--- config.mk ---
export PLATFORM = asap7
export DESIGN_NAME = axil_bus_demux
export DESIGN_NICKNAME = d
export VERILOG_FILES = /design/src/rtl/axil_pkg.sv /design/src/rtl/axil_addr_decode.sv /design/src/rtl/axil_bus_demux.sv
export SDC_FILE = /design/constraint.sdc
export NUM_CORES = 1
export LEC_CHECK = 0
export ABC_AREA = 0
export BUFFER_PORTS_ARGS = -buffer_cell BUFx2_ASAP7_75t_R
export CAP_MARGIN = 15
export CORE_MARGIN = 3
export CORE_UTILIZATION = 35
export CORNER = WC
export CTS_BUF_LIST = BUFx8_ASAP7_75t_R
export DETAILED_ROUTE_END_ITERATION = 10
export PLACE_DENSITY = 0.65
export SLEW_MARGIN = 40
export SYNTH_ARGS = -nofsm -noshare
export SYNTH_HDL_FRONTEND = slang
export SYNTH_HIERARCHICAL = 1
export SYNTH_MINIMUM_KEEP_SIZE = 0
export SYNTH_SLANG_ARGS = --single-unit
--- constraint.sdc ---
# times in ps, capacitances in fF
create_clock -name axi_aclk -period 510 [get_ports axi_aclk]
set_clock_uncertainty 15 [all_clocks]
set_input_delay 51 -clock axi_aclk [delete_from_list [all_inputs] [get_ports axi_aclk]]
set_output_delay 51 -clock axi_aclk [all_outputs]
set_load 2 [all_outputs]
--- src/rtl/axil_pkg.sv ---
// Shared types and the address-field decode used by the AXI4-Lite bus demux.
package axil_pkg;

  localparam logic [1:0] RESP_OKAY   = 2'b00;
  localparam logic [1:0] RESP_SLVERR = 2'b10;
  localparam logic [1:0] RESP_DECERR = 2'b11;

  localparam int unsigned DEC_ADDR_W = 64;
  localparam int unsigned DEC_IDX_W  = 32;

  typedef enum logic [1:0] {W_IDLE, W_FWD, W_WAITB, W_RESP} wr_state_e;
  typedef enum logic [1:0] {R_IDLE, R_FWD, R_WAITR, R_RESP} rd_state_e;

  typedef struct packed {
    logic                 hit;
    logic [DEC_IDX_W-1:0] idx;
  } dec_result_t;

  // Select field is addr[selLsb +: selW]; indices at or beyond numM are unmapped.
  function automatic dec_result_t decodeAddr(input logic [DEC_ADDR_W-1:0] addr,
                                             input int unsigned selLsb,
                                             input int unsigned selW,
                                             input int unsigned numM);
    dec_result_t res;
    res.idx = DEC_IDX_W'((addr >> selLsb) & ((DEC_ADDR_W'(1) << selW) - DEC_ADDR_W'(1)));
    res.hit = (res.idx < numM);
    return res;
  endfunction

endpackage

--- src/rtl/axil_addr_decode.sv ---
// Combinational port decode of one AXI4-Lite address channel.
module axil_addr_decode
  import axil_pkg::*;
#(
  parameter int unsigned ADDR_WIDTH = 8,
  parameter int unsigned NUM_M      = 4,
  parameter int unsigned SEL_LSB    = 4,
  parameter int unsigned SEL_W      = 2
) (
  input  logic [ADDR_WIDTH-1:0] addr_i,
  output logic                  hit_o,
  output logic [SEL_W-1:0]      idx_o
);

  dec_result_t res;

  always_comb begin
    res = decodeAddr(DEC_ADDR_W'(addr_i), SEL_LSB, SEL_W, NUM_M);
  end

  assign hit_o = res.hit;
  assign idx_o = SEL_W'(res.idx);

endmodule

--- src/rtl/axil_bus_demux.sv ---
// AXI4-Lite 1-to-NUM_M address-decoding bridge with independent write and read engines.
module axil_bus_demux
  import axil_pkg::*;
#(
  parameter int unsigned DATA_WIDTH = 32,
  parameter int unsigned ADDR_WIDTH = 8,
  parameter int unsigned NUM_M      = 4,
  parameter int unsigned SEL_LSB    = 4,
  parameter int unsigned SEL_W      = 2
) (
  input  logic                           axi_aclk,
  input  logic                           axi_aresetn,
  input  logic [ADDR_WIDTH-1:0]          s0_axi_awaddr,
  input  logic                           s0_axi_awvalid,
  output logic                           s0_axi_awready,
  input  logic [DATA_WIDTH-1:0]          s0_axi_wdata,
  input  logic [DATA_WIDTH/8-1:0]        s0_axi_wstrb,
  input  logic                           s0_axi_wvalid,
  output logic                           s0_axi_wready,
  output logic [1:0]                     s0_axi_bresp,
  output logic                           s0_axi_bvalid,
  input  logic                           s0_axi_bready,
  input  logic [ADDR_WIDTH-1:0]          s0_axi_araddr,
  input  logic                           s0_axi_arvalid,
  output logic                           s0_axi_arready,
  output logic [DATA_WIDTH-1:0]          s0_axi_rdata,
  output logic [1:0]                     s0_axi_rresp,
  output logic                           s0_axi_rvalid,
  input  logic                           s0_axi_rready,
  output logic [NUM_M*ADDR_WIDTH-1:0]    m_axi_awaddr,
  output logic [NUM_M-1:0]               m_axi_awvalid,
  input  logic [NUM_M-1:0]               m_axi_awready,
  output logic [NUM_M*DATA_WIDTH-1:0]    m_axi_wdata,
  output logic [NUM_M*DATA_WIDTH/8-1:0]  m_axi_wstrb,
  output logic [NUM_M-1:0]               m_axi_wvalid,
  input  logic [NUM_M-1:0]               m_axi_wready,
  input  logic [NUM_M*2-1:0]             m_axi_bresp,
  input  logic [NUM_M-1:0]               m_axi_bvalid,
  output logic [NUM_M-1:0]               m_axi_bready,
  output logic [NUM_M*ADDR_WIDTH-1:0]    m_axi_araddr,
  output logic [NUM_M-1:0]               m_axi_arvalid,
  input  logic [NUM_M-1:0]               m_axi_arready,
  input  logic [NUM_M*DATA_WIDTH-1:0]    m_axi_rdata,
  input  logic [NUM_M*2-1:0]             m_axi_rresp,
  input  logic [NUM_M-1:0]               m_axi_rvalid,
  output logic [NUM_M-1:0]               m_axi_rready
);

  localparam int unsigned STRB_W = DATA_WIDTH / 8;

  wr_state_e               wState_q;
  logic [ADDR_WIDTH-1:0]   awAddr_q;
  logic [DATA_WIDTH-1:0]   wData_q;
  logic [STRB_W-1:0]       wStrb_q;
  logic                    awGot_q, wGot_q, awHit_q;
  logic [SEL_W-1:0]        wIdx_q;
  logic                    awReady_q, wReady_q, bValid_q;
  logic [1:0]              bResp_q;
  logic [NUM_M-1:0]        mAwValid_q, mWValid_q, mBReady_q;

  rd_state_e               rState_q;
  logic [ADDR_WIDTH-1:0]   arAddr_q;
  logic [SEL_W-1:0]        rIdx_q;
  logic                    arReady_q, rValid_q;
  logic [DATA_WIDTH-1:0]   rData_q;
  logic [1:0]              rResp_q;
  logic [NUM_M-1:0]        mArValid_q, mRReady_q;

  logic                    awDecHit, arDecHit;
  logic [SEL_W-1:0]        awDecIdx, arDecIdx;

  axil_addr_decode #(
    .ADDR_WIDTH(ADDR_WIDTH), .NUM_M(NUM_M), .SEL_LSB(SEL_LSB), .SEL_W(SEL_W)
  ) awDecode (
    .addr_i(s0_axi_awaddr), .hit_o(awDecHit), .idx_o(awDecIdx)
  );

  axil_addr_decode #(
    .ADDR_WIDTH(ADDR_WIDTH), .NUM_M(NUM_M), .SEL_LSB(SEL_LSB), .SEL_W(SEL_W)
  ) arDecode (
    .addr_i(s0_axi_araddr), .hit_o(arDecHit), .idx_o(arDecIdx)
  );

  // AW and W may complete in either order; the decode is taken from whichever cycle saw AW.
  logic             awFire, wFire, awDone, wDone, selHit;
  logic [SEL_W-1:0] selIdx;
  logic             mAwPending, mWPending;

  assign awFire     = s0_axi_awvalid && awReady_q;
  assign wFire      = s0_axi_wvalid && wReady_q;
  assign awDone     = awGot_q || awFire;
  assign wDone      = wGot_q || wFire;
  assign selHit     = awGot_q ? awHit_q : awDecHit;
  assign selIdx     = awGot_q ? wIdx_q : awDecIdx;
  assign mAwPending = mAwValid_q[wIdx_q] && !m_axi_awready[wIdx_q];
  assign mWPending  = mWValid_q[wIdx_q] && !m_axi_wready[wIdx_q];

  always_ff @(posedge axi_aclk) begin
    if (!axi_aresetn) begin
      wState_q   <= W_IDLE;
      awAddr_q   <= '0;
      wData_q    <= '0;
      wStrb_q    <= '0;
      awGot_q    <= 1'b0;
      wGot_q     <= 1'b0;
      awHit_q    <= 1'b0;
      wIdx_q     <= '0;
      awReady_q  <= 1'b0;
      wReady_q   <= 1'b0;
      bValid_q   <= 1'b0;
      bResp_q    <= '0;
      mAwValid_q <= '0;
      mWValid_q  <= '0;
      mBReady_q  <= '0;
    end else begin
      case (wState_q)
        W_IDLE: begin
          if (awFire) begin
            awAddr_q <= s0_axi_awaddr;
            awHit_q  <= awDecHit;
            wIdx_q   <= awDecIdx;
            awGot_q  <= 1'b1;
          end
          if (wFire) begin
            wData_q <= s0_axi_wdata;
            wStrb_q <= s0_axi_wstrb;
            wGot_q  <= 1'b1;
          end
          if (awDone && wDone) begin
            awGot_q   <= 1'b0;
            wGot_q    <= 1'b0;
            awReady_q <= 1'b0;
            wReady_q  <= 1'b0;
            if (selHit) begin
              mAwValid_q <= NUM_M'(1) << selIdx;
              mWValid_q  <= NUM_M'(1) << selIdx;
              wState_q   <= W_FWD;
            end else begin
              bResp_q  <= RESP_DECERR;
              bValid_q <= 1'b1;
              wState_q <= W_RESP;
            end
          end else begin
            awReady_q <= !awDone;
            wReady_q  <= !wDone;
          end
        end
        W_FWD: begin
          if (mAwValid_q[wIdx_q] && m_axi_awready[wIdx_q]) mAwValid_q <= '0;
          if (mWValid_q[wIdx_q] && m_axi_wready[wIdx_q]) mWValid_q <= '0;
          if (!mAwPending && !mWPending) begin
            mBReady_q <= NUM_M'(1) << wIdx_q;
            wState_q  <= W_WAITB;
          end
        end
        W_WAITB: begin
          if (m_axi_bvalid[wIdx_q]) begin
            mBReady_q <= '0;
            bResp_q   <= m_axi_bresp[wIdx_q*2 +: 2];
            bValid_q  <= 1'b1;
            wState_q  <= W_RESP;
          end
        end
        W_RESP: begin
          if (s0_axi_bready) begin
            bValid_q  <= 1'b0;
            awReady_q <= 1'b1;
            wReady_q  <= 1'b1;
            wState_q  <= W_IDLE;
          end
        end
        default: wState_q <= W_IDLE;
      endcase
    end
  end

  logic arFire;
  assign arFire = s0_axi_arvalid && arReady_q;

  always_ff @(posedge axi_aclk) begin
    if (!axi_aresetn) begin
      rState_q   <= R_IDLE;
      arAddr_q   <= '0;
      rIdx_q     <= '0;
      arReady_q  <= 1'b0;
      rValid_q   <= 1'b0;
      rData_q    <= '0;
      rResp_q    <= '0;
      mArValid_q <= '0;
      mRReady_q  <= '0;
    end else begin
      case (rState_q)
        R_IDLE: begin
          if (arFire) begin
            arReady_q <= 1'b0;
            arAddr_q  <= s0_axi_araddr;
            rIdx_q    <= arDecIdx;
            if (arDecHit) begin
              mArValid_q <= NUM_M'(1) << arDecIdx;
              rState_q   <= R_FWD;
            end else begin
              rData_q  <= '0;
              rResp_q  <= RESP_DECERR;
              rValid_q <= 1'b1;
              rState_q <= R_RESP;
            end
          end else begin
            arReady_q <= 1'b1;
          end
        end
        R_FWD: begin
          if (m_axi_arready[rIdx_q]) begin
            mArValid_q <= '0;
            mRReady_q  <= NUM_M'(1) << rIdx_q;
            rState_q   <= R_WAITR;
          end
        end
        R_WAITR: begin
          if (m_axi_rvalid[rIdx_q]) begin
            mRReady_q <= '0;
            rData_q   <= m_axi_rdata[rIdx_q*DATA_WIDTH +: DATA_WIDTH];
            rResp_q   <= m_axi_rresp[rIdx_q*2 +: 2];
            rValid_q  <= 1'b1;
            rState_q  <= R_RESP;
          end
        end
        R_RESP: begin
          if (s0_axi_rready) begin
            rValid_q  <= 1'b0;
            arReady_q <= 1'b1;
            rState_q  <= R_IDLE;
          end
        end
        default: rState_q <= R_IDLE;
      endcase
    end
  end

  // Payload is broadcast to every port; only the selected port's valid qualifies it.
  assign s0_axi_awready = awReady_q;
  assign s0_axi_wready  = wReady_q;
  assign s0_axi_bresp   = bResp_q;
  assign s0_axi_bvalid  = bValid_q;
  assign s0_axi_arready = arReady_q;
  assign s0_axi_rdata   = rData_q;
  assign s0_axi_rresp   = rResp_q;
  assign s0_axi_rvalid  = rValid_q;
  assign m_axi_awaddr   = {NUM_M{awAddr_q}};
  assign m_axi_awvalid  = mAwValid_q;
  assign m_axi_wdata    = {NUM_M{wData_q}};
  assign m_axi_wstrb    = {NUM_M{wStrb_q}};
  assign m_axi_wvalid   = mWValid_q;
  assign m_axi_bready   = mBReady_q;
  assign m_axi_araddr   = {NUM_M{arAddr_q}};
  assign m_axi_arvalid  = mArValid_q;
  assign m_axi_rready   = mRReady_q;

endmodule
==> results of run 1 <==
## placed cells by master, fill, tap and decap left out, drive strengths merged, types with 3 or more instances in the layout
cell type  synthesis  routed
OR2                3       3
INV              171     182
NOR3               4       4
DFFHQN           124     124
AND5              12      12
AO21              49      49
AND3              14      14
NAND2            113     113
OAI22             32      32
AND2              61      61
AO32               4       4
NOR2              11      11
OA31               3       3
AO22               5       5
OR3               13      13
OA211            108     108
BUF              292     584
OA21              24      24
AOI21             40      40
AO211              8       8
OR4                3       3
## worst max-delay path, delay by kind of cell (launching register included)
| kind | cells | cell delay [ps] |
|---|---|---|
| DFF | 1 | 88 |
| AOI/OAI and AO/OA | 3 | 167 |
| buffers and inverters | 2 | 96 |
| and+or+nand+nor | 1 | 51 |
## stage by stage
step                      hold slack (ps)  power [mW]  instances
after global routing                 1.18        1.38       1544
after detailed placement             61.5        1.13       1459
after floorplan                      53.1        1.01       1106
final                                3.98        1.32       1544
after global placement               61.6        1.12       1457
after CTS                           0.551        1.33       1541
## synth_stat cells
cell	number
TIEHIx1	2
OR4x1	3
AND4x1	1
NOR2x1	11
AOI21x1	40
DFFHQNx1	124
OAI22x1	32
OA211x2	108
OA21x2	24
AO32x1	4
BUFx2	273
OR3x1	13
INVx2	1
NOR3x1	4
NAND2x1	113
AO21x1	49
AO211x2	8
AND3x1	14
OAI21x1	2
AOI211x1	2
OA31x2	3
AND5x1	12
BUFx3	13
AOI22x1	2
AO22x1	5
OR2x2	3
INVx1	170
BUFx6f	6
AO31x2	2
AND2x2	61
AO222x2	1
## layout make-up
class | instances | share of cell area
Timing Repair Buffer | 564 | 0.282
Sequential cell | 124 | 0.242
Clock inverter | 12 | 0.00712
Multi-Input combinational cell | 517 | 0.369
Clock buffer | 20 | 0.0234
Inverter | 171 | 0.0502
Tap cell | 134 | 0.0261
Tie cell | 2 | 0.000585
## cells by family after synthesis
family	after synthesis	share of synthesized area
flip-flops	124	0.299
buffers and inverters	463	0.244
AND/OR/NAND/NOR	235	0.176
other	2	0.000725
AO/OA/AOI/OAI	282	0.280
## power by group through the flow
stage | clock network, mW | registers, mW | logic (mW)
floorplan | 0 | 0.390 | 0.617
global placement | 0 | 0.401 | 0.720
detailed placement | 0 | 0.401 | 0.728
CTS | 0.206 | 0.393 | 0.736
global route | 0.213 | 0.397 | 0.768
finish | 0.202 | 0.393 | 0.726
## metal layers
metal / track usage / share of wire / wire [um]
M3: 0.134 / 0.37 / 1640
M4: 0.0935 / 0.22 / 959
M6: 0.000697 / 0.00091 / 4
M2: 0.149 / 0.32 / 1400
M5: 0.0420 / 0.086 / 376
M7: 0 / 0 / 0
## registers in the layout, indices dropped and copies added, names as in the netlist, 2 cells and up
signal	cells
m_axi_rready	4
m_axi_arvalid	4
wStrb_q	4
wData_q	32
wState_q	2
s0_axi_bresp	2
wIdx_q	2
rIdx_q	2
awAddr_q	8
arAddr_q	8
s0_axi_rresp	2
m_axi_bready	4
m_axi_wvalid	4
rState_q	2
m_axi_awvalid	4
s0_axi_rdata	32
## final timing paths
| path | start | to |
|---|---|---|
| hold / removal | m_axi_rdata[81] | s0_axi_rdata[17]$_SDFFE_PN0P_ |
| hold reg to reg | s0_axi_rdata[23]$_SDFFE_PN0P_ | s0_axi_rdata[23]$_SDFFE_PN0P_ |
| setup reg to reg | rIdx_q[0]$_SDFFE_PN0P_ | s0_axi_rdata[10]$_SDFFE_PN0P_ |
| setup / recovery | rIdx_q[0]$_SDFFE_PN0P_ | s0_axi_rdata[10]$_SDFFE_PN0P_ |
## repair_timing
action,4_1_cts,5_1_grt
resized for setup,0,0
hold endpoints to repair,51,1
hold buffers,50,1
setup buffers,0,0
==> impl_results.md, run 1 <==
- GR Util All Layers: 0.0834
- Area leader, netlist: DFFHQNx1
- Cells along the critical path: INVx1 -> OA211x2 -> OA21x2 -> OR3x1 -> BUFx6f -> OAI22x1
- Worst EP required: 557 ps
- Type of element capturing the critical path: register
- Dpl hpwl: 3.75 mm
- Register area share after synthesis: 0.299
- Power share of the sequential group: 0.297
- Final hold vios: 0
- Worst-path fanout max: 32
- WL/cell: 2.84 um
- Placer Congestion: 0.562
- WL final: 4.38 mm
- Clk pwr share: 0.153
- Synth cell types: 31
- DP Area: 141 um2
- Crit share post-route: 0.916
- Final design utilization: 0.446
- Mapped Cells: 1106
- Register area: 36.2 um2
- Total gr overflow: 0
- FMAX: 2.14 GHz
- Worst-Margin Slew: 174 ps
- IO Port Bufs: 491
- Logic gate share of total power: 0.550
- Htree depth: 4
- WS Path Type: reg2reg
- Worst vdd ir: 2.28 mV
- R2r setup slk: 43 ps
- Slew headroom: 0.455
- Initial core utilization: 0.360
- Antenna Cells: 0
- Crit path largest cell delay: 88 ps
- Die area: 604 um2
- Cell Int Power: 781 uW
- Vert. Die Dim: 24.6 um
- Worst-skew pair later-pin latency: 91 ps
- Hold Crit Depth: 4
- Post-Syn Area: 121 um2
- Min Clock Period, post-route: 467 ps
- Synthesis-stage register bit count: 124
- Avg Inst Size Synth: 0.109 um2
- Crit start category: register
- TNS Setup: 0 ps
- Top-level I/O count: 492
- Switch share: 0.407
- Area Overhead vs Synth: 23.8%
- Power density over the cells: 8830 mW/mm2
- Leakage: 2060 nW
- Drt first-iter violations: 203
- CTS Buf Count: 17
- Yosys warnings: 34
- CTS tree: built
- Area of the multi-input gates: 55.1 um2
- Final instance area: 149 um2
- Switching pwr: 537 uW
- Core area: 335 um2
- Largest net degree at the start of global routing: 63
- Clk root buf: BUFx8
- Vias per cell: 6.55
- Remaining DRCs: 0
- Crit path setup slack, layout: 42.6 ps
- RSZ-0062 raised after global routing: no
- Hold Crit Class: in2reg
- Worst-path clk slew: 25 ps
- Clk buf depth: 2
- DR vias: 10100
- MaxCap Viol Count: 0
- Status: finished clean
- R2R depth: 6
- Share of layout cells above drive strength 1: 0.572
- Nets: 1620
- Max-slew violations: 0
- Slowest CP cell: DFFHQNx2
- Final setup fails: 0
- Post-synth top area share: 0.299
- DRT Pass-1 Iters: 4
- Fillers: 1734
- Crit path DAT: 514 ps
- Vias in the first global route: 9410
- Synthesized Nets: 1329
- Synth top area cells: DFFHQNx1, BUFx2, OA211x2
- DP Worst Slack: 53.4 ps
- Row count: 67
- DRT antenna net count: 0
- First-pass GRT wire length: 6.12 mm
- Clock sink count: 124
- Die Wd: 24.6 um
(Power assumes the default switching activity.)
==> run 2: changes to the inputs <==
==> constraint.sdc (replaced) <==
# times in ps, capacitances in fF
create_clock -name axi_aclk -period 465 [get_ports axi_aclk]
set_clock_uncertainty 15 [all_clocks]
set_input_delay 46.5 -clock axi_aclk [delete_from_list [all_inputs] [get_ports axi_aclk]]
set_output_delay 46.5 -clock axi_aclk [all_outputs]
set_load 2 [all_outputs]
==> run 2 against run 1 <==
Compared with the run above: sequential share of layout area decreased by 0.43 points; combinational power up 12%; count of clock-buffer cells in the layout decreased by 1; core utilization increased by 0.80 points; register-to-register slack lost 31 ps; sequential power grew 9.2%; maximum frequency grew 3.1%; critical path depth is the same; flip-flop and latch count did not move; clock power rose by 8%; worst setup slack got worse by 31 ps; die area did not move; critical endpoint is now s0_axi_rdata[29]$_SDFFE_PN0P_.
==> impl_results.md, run 2 (same netlist as run 1, synthesis figures left out) <==
- R2r setup slk: 12 ps
- Remaining DRCs: 0
- Worst EP required: 513 ps
- Initial core utilization: 0.360
- Status: finished clean
- Worst-Margin Slew: 152 ps
- WL/cell: 2.81 um
- Worst-path clk slew: 25 ps
- Placer Congestion: 0.569
- Clk root buf: BUFx8
- Crit share post-route: 0.975
- Most frequent cells in the layout: BUFx2, INVx1, DFFHQNx1
- Share of layout cells above drive strength 1: 0.584
- Vias per cell: 6.49
- Leakage: 2100 nW
- MaxCap Viol Count: 0
- DP Area: 141 um2
- Die area: 604 um2
- First-pass GRT wire length: 6.34 mm
- Crit start category: register
- Die Wd: 24.6 um
- CTS tree: built
- Crit path DAT: 502 ps
- Critical path destination: s0_axi_rdata[29]$_SDFFE_PN0P_
- GR Util All Layers: 0.0855
- Antenna Cells: 0
- Vias in the first global route: 9853
- IO Port Bufs: 491
- FMAX: 2.21 GHz
- Type of element capturing the critical path: register
- Max-slew violations: 0
- Slew headroom: 0.526
- R2R Path Start: rIdx_q[1]$_SDFFE_PN0P_
- Final instance area: 152 um2
- Top-level I/O count: 492
- WL final: 4.46 mm
- Worst-skew pair later-pin latency: 90 ps
- Total gr overflow: 0
- DRT antenna net count: 0
- DRT Pass-1 Iters: 4
- Nets: 1662
- Largest net degree at the start of global routing: 72
- Worst vdd ir: 2.58 mV
- Clock sink count: 124
- Worst setup path start: rIdx_q[1]$_SDFFE_PN0P_
- WS Path Type: reg2reg
- Vert. Die Dim: 24.6 um
- Final total power: 1.46 mW
- CTS Buf Count: 17
- Htree depth: 4
- DR vias: 10300
- Row count: 67
- Clk buf depth: 2
- Commonest non-fill, non-tap cell in the layout: BUFx2
- Final setup fails: 0
- Min Clock Period, post-route: 453 ps
- Final hold vios: 0
- Area Overhead vs Synth: 26.0%
- Hold Crit Class: in2reg
- Core area: 335 um2
- Power density over the cells: 9580 mW/mm2
- Dpl hpwl: 3.76 mm
- R2R depth: 6
- RR Endpoint: s0_axi_rdata[29]$_SDFFE_PN0P_
- Drt first-iter violations: 219
- Worst-path fanout max: 17
- RSZ-0062 raised after global routing: no
## run 2: cell count changes in the layout (fill, tap and decap cells not counted), sizes merged
cell	delta
CKINVDC	-1
BUF	+41
INV	+2
## run 2: layout make-up
class | instances | area [um2]
well taps | 134 | 3.91
inverters | 171 | 7.51
multi-input cells | 517 | 55.1
flip-flops and latches | 124 | 36.2
clock buffers | 19 | 3.32
clock inverters | 13 | 0.948
tie cells | 2 | 0.0875
repair buffers | 606 | 45.1
fillers | 1706 | 183
## run 2: worst min path at each step
stage	start	to	slack (ps)	cells past startpoint
after detailed placement	s0_axi_rdata[4]$_SDFFE_PN0P_	s0_axi_rdata[4]$_SDFFE_PN0P_	62	1
final	m_axi_rdata[88]	s0_axi_rdata[24]$_SDFFE_PN0P_	4	4
after global routing	m_axi_rdata[76]	s0_axi_rdata[12]$_SDFFE_PN0P_	0.4	4
after global placement	s0_axi_rdata[13]$_SDFFE_PN0P_	s0_axi_rdata[13]$_SDFFE_PN0P_	62	1
after floorplan	axi_aresetn	s0_axi_arready$_SDFFE_PN0P_	49	2
after CTS	m_axi_rdata[88]	s0_axi_rdata[24]$_SDFFE_PN0P_	0.5	4
## run 2: critical path: stages (launching register included)
cell and delay, ps:
DFFHQNx3 128, BUFx2 47, OA211x2 52, OA21x2 42, OR3x1 59, BUFx6f 50, OAI22x1 29
## run 2: stage by stage
stage	hold WS (ps)	util	worst slack, ps	setup TNS, ps	instances
6_report	4.33	0.454	11.7	0	1586
5_1_grt	0.363	0.454	0.612	0	1586
4_1_cts	0.510	0.453	4.24	0	1582
3_5_place_dp	61.6	0.422	-1.87	-6.29	1469
3_3_place_gp	61.8	0.422	3.03	0	1469
2_1_floorplan	48.6	-	20.7	0	1106
## run 2: report_power, final
| part | internal [mW] | switching (mW) | leakage, nW |
|---|---|---|---|
| Sequential | 0.379 | 0.0493 | 329 |
| Combinational | 0.365 | 0.444 | 1700 |
| Clock | 0.116 | 0.102 | 76.5 |
| Total | 0.860 | 0.595 | 2100 |
## run 2: routing by layer
metal  wire [um]  global-route usage  part of all wire  vias up
M4           964              0.0951              0.22      241
M6             0                   0                 0        0
M2          1430               0.152              0.32     5143
M5           333              0.0373             0.075        4
M1             -                   -                 -     4058
M3          1730               0.143              0.39      845
M7             0                   0                 0        -
## run 2: what timing repair did
item | in CTS | in global routing
setup buffers | 0 | 2
setup endpoints to repair | 4 | 4
resized for setup | 1 | 1
hold buffers | 81 | 0
endpoints found under the hold margin | 86 | 0
==> run 3: changes to the inputs <==
==> constraint.sdc (replaced) <==
# times in ps, capacitances in fF
create_clock -name axi_aclk -period 500 [get_ports axi_aclk]
set_clock_uncertainty 15 [all_clocks]
set_input_delay 50 -clock axi_aclk [delete_from_list [all_inputs] [get_ports axi_aclk]]
set_output_delay 50 -clock axi_aclk [all_outputs]
set_load 2 [all_outputs]
==> run 3 against run 2 <==
Compared with the run above: via count decreased by 1.7%; combinational power shrank 8.4%; sequential share of layout area increased by 0.43 points; routed wire length fell by 1.1%; final cell count decreased by 2.2%; core utilization decreased by 0.81 points; worst setup slack improved by 27 ps; global-route usage shrank 0.16 points; critical path depth decreased by 1; first-iteration DRC count down 8.2%; sequential power down 6.8%; maximum frequency fell by 1.7%; critical path type unchanged; largest cell class unchanged.
==> impl_results.md, run 3 (same netlist as run 1, synthesis figures left out) <==
- RR Endpoint: s0_axi_rdata[10]$_SDFFE_PN0P_
- Nets: 1627
- Hold endpoint: s0_axi_rdata[9]$_SDFFE_PN0P_
- TNS Setup: 0 ps
- CTS Buf Count: 17
- Hold Startpoint: m_axi_rdata[73]
- FMAX: 2.17 GHz
- Vert. Die Dim: 24.6 um
- Slowest CP cell: DFFHQNx3
- R2R Path Start: rIdx_q[1]$_SDFFE_PN0P_
- Final setup fails: 0
- Worst EP required: 547 ps
- Antenna Cells: 0
- Crit path setup slack, layout: 38.8 ps
- Row count: 67
- Die area: 604 um2
- Hold Crit Depth: 4
- Max-slew violations: 0
- Remaining DRCs: 0
- R2r setup slk: 39 ps
- IO Port Bufs: 491
- Most frequent cells in the layout: BUFx2, INVx1, DFFHQNx1
- Crit path DAT: 508 ps
- M3 Wirelength: 1.67 mm
- Dpl hpwl: 3.75 mm
- Worst-skew pair later-pin latency: 91 ps
- Share of layout cells above drive strength 1: 0.574
- Vias per cell: 6.52
- M4 wire length: 1.01 mm
- R2R depth: 5
- Wl on M2: 1.38 mm
- Type of element capturing the critical path: register
- CTS tree: built
- Final total power: 1.35 mW
- DRT Pass-1 Iters: 4
- Clk root buf: BUFx8
- Htree depth: 4
- GR Util All Layers: 0.0839
- Hold buffers post-CTS: 56
- WL/cell: 2.84 um
- Cells along the critical path: OA211x2 -> OA21x2 -> OR3x1 -> BUFx6f -> OAI22x1
- WL final: 4.41 mm
- Core area: 335 um2
- Worst hold slack: 4.64 ps
- Max Used Layer: M6
- Total gr overflow: 0
- Drt first-iter violations: 201
- Top-level I/O count: 492
- Worst-path fanout max: 32
- DRT antenna net count: 0
- Clk buf depth: 2
- MaxCap Viol Count: 0
- Worst vdd ir: 2.44 mV
- Crit path largest cell delay: 137 ps
- Post-CTS setup buffers: 0
- Die Wd: 24.6 um
- Crit share post-route: 0.922
- DP Worst Slack: 49.0 ps
- Initial core utilization: 0.360
- Slew headroom: 0.452
- Largest net degree at the start of global routing: 59
- Power density over the cells: 9000 mW/mm2
- Min Clock Period, post-route: 461 ps
- Clock sink count: 124
- RSZ-0062 raised after global routing: no
- Commonest non-fill, non-tap cell in the layout: BUFx2
- Leakage: 2060 nW
- Vias in the first global route: 9513
- Area Overhead vs Synth: 23.8%
- Post-CTS sizing: 0
- Hold Crit Class: in2reg
- Worst-Margin Slew: 175 ps
- WS Path Type: reg2reg
- Final hold vios: 0
- Placer Congestion: 0.563
- Crit start category: register
- Status: finished clean
- Final design utilization: 0.446
- First-pass GRT wire length: 6.18 mm
- Worst-path clk slew: 25 ps
- DR vias: 10100
-- run 3: cell count changes in the layout (fill, tap and decap cells not counted), sizes merged --
cell | before | now
BUF | 625 | 590
-- run 3: through the flow --
stage               cell area (um2)  instances
finish                          149       1551
global route                    149       1551
CTS                             149       1551
detailed placement              141       1463
global placement                141       1461
floorplan                       121       1106
-- run 3: layout make-up --
class	count	area (um2)
timing repair buffer	571	42.4
inverter	171	7.51
tap	134	3.91
fill	1734	186
clock inverter	13	0.919
tie	2	0.0875
sequential	124	36.2
clock buffer	19	3.32
multi-input combinational	517	55.1
-- run 3: worst max path at each step --
stage | endpoint | cells past startpoint | from | slack (ps)
after floorplan | m_axi_rready[0]$_SDFFE_PN0P_ | 6 | rIdx_q[0]$_SDFFE_PN0P_ | 56
after CTS | s0_axi_rdata[10]$_SDFFE_PN0P_ | 5 | rIdx_q[1]$_SDFFE_PN0P_ | 45
after detailed placement | m_axi_rready[3]$_SDFFE_PN0P_ | 6 | rState_q[0]$_SDFFE_PN0P_ | 49
after global placement | m_axi_rready[1]$_SDFFE_PN0P_ | 5 | rIdx_q[0]$_SDFFE_PN0P_ | 43
after global routing | m_axi_rready[1]$_SDFFE_PN0P_ | 6 | rState_q[0]$_SDFFE_PN0P_ | 25
final | s0_axi_rdata[10]$_SDFFE_PN0P_ | 5 | rIdx_q[1]$_SDFFE_PN0P_ | 39
-- run 3: power breakdown --
part / switching (mW) / internal (mW)
combinational: 0.408 / 0.333
sequential: 0.0473 / 0.353
clock: 0.0943 / 0.108
total: 0.550 / 0.793
-- run 3: worst max-delay path, delay by kind of cell, from the launching register on --
kind	cells	cell delay (ps)
AO/OA/AOI/OAI	3	155
flip-flops	1	137
buffers and inverters	1	53
AND/OR/NAND/NOR	1	52
-- run 3: routing by layer --
layer  track usage  vias to the layer above
M1               -                     3988
M2           0.145                     5052
M3           0.136                      801
M4          0.0998                      267
M5          0.0401                        8
M6               0                        0
M7               0                        -
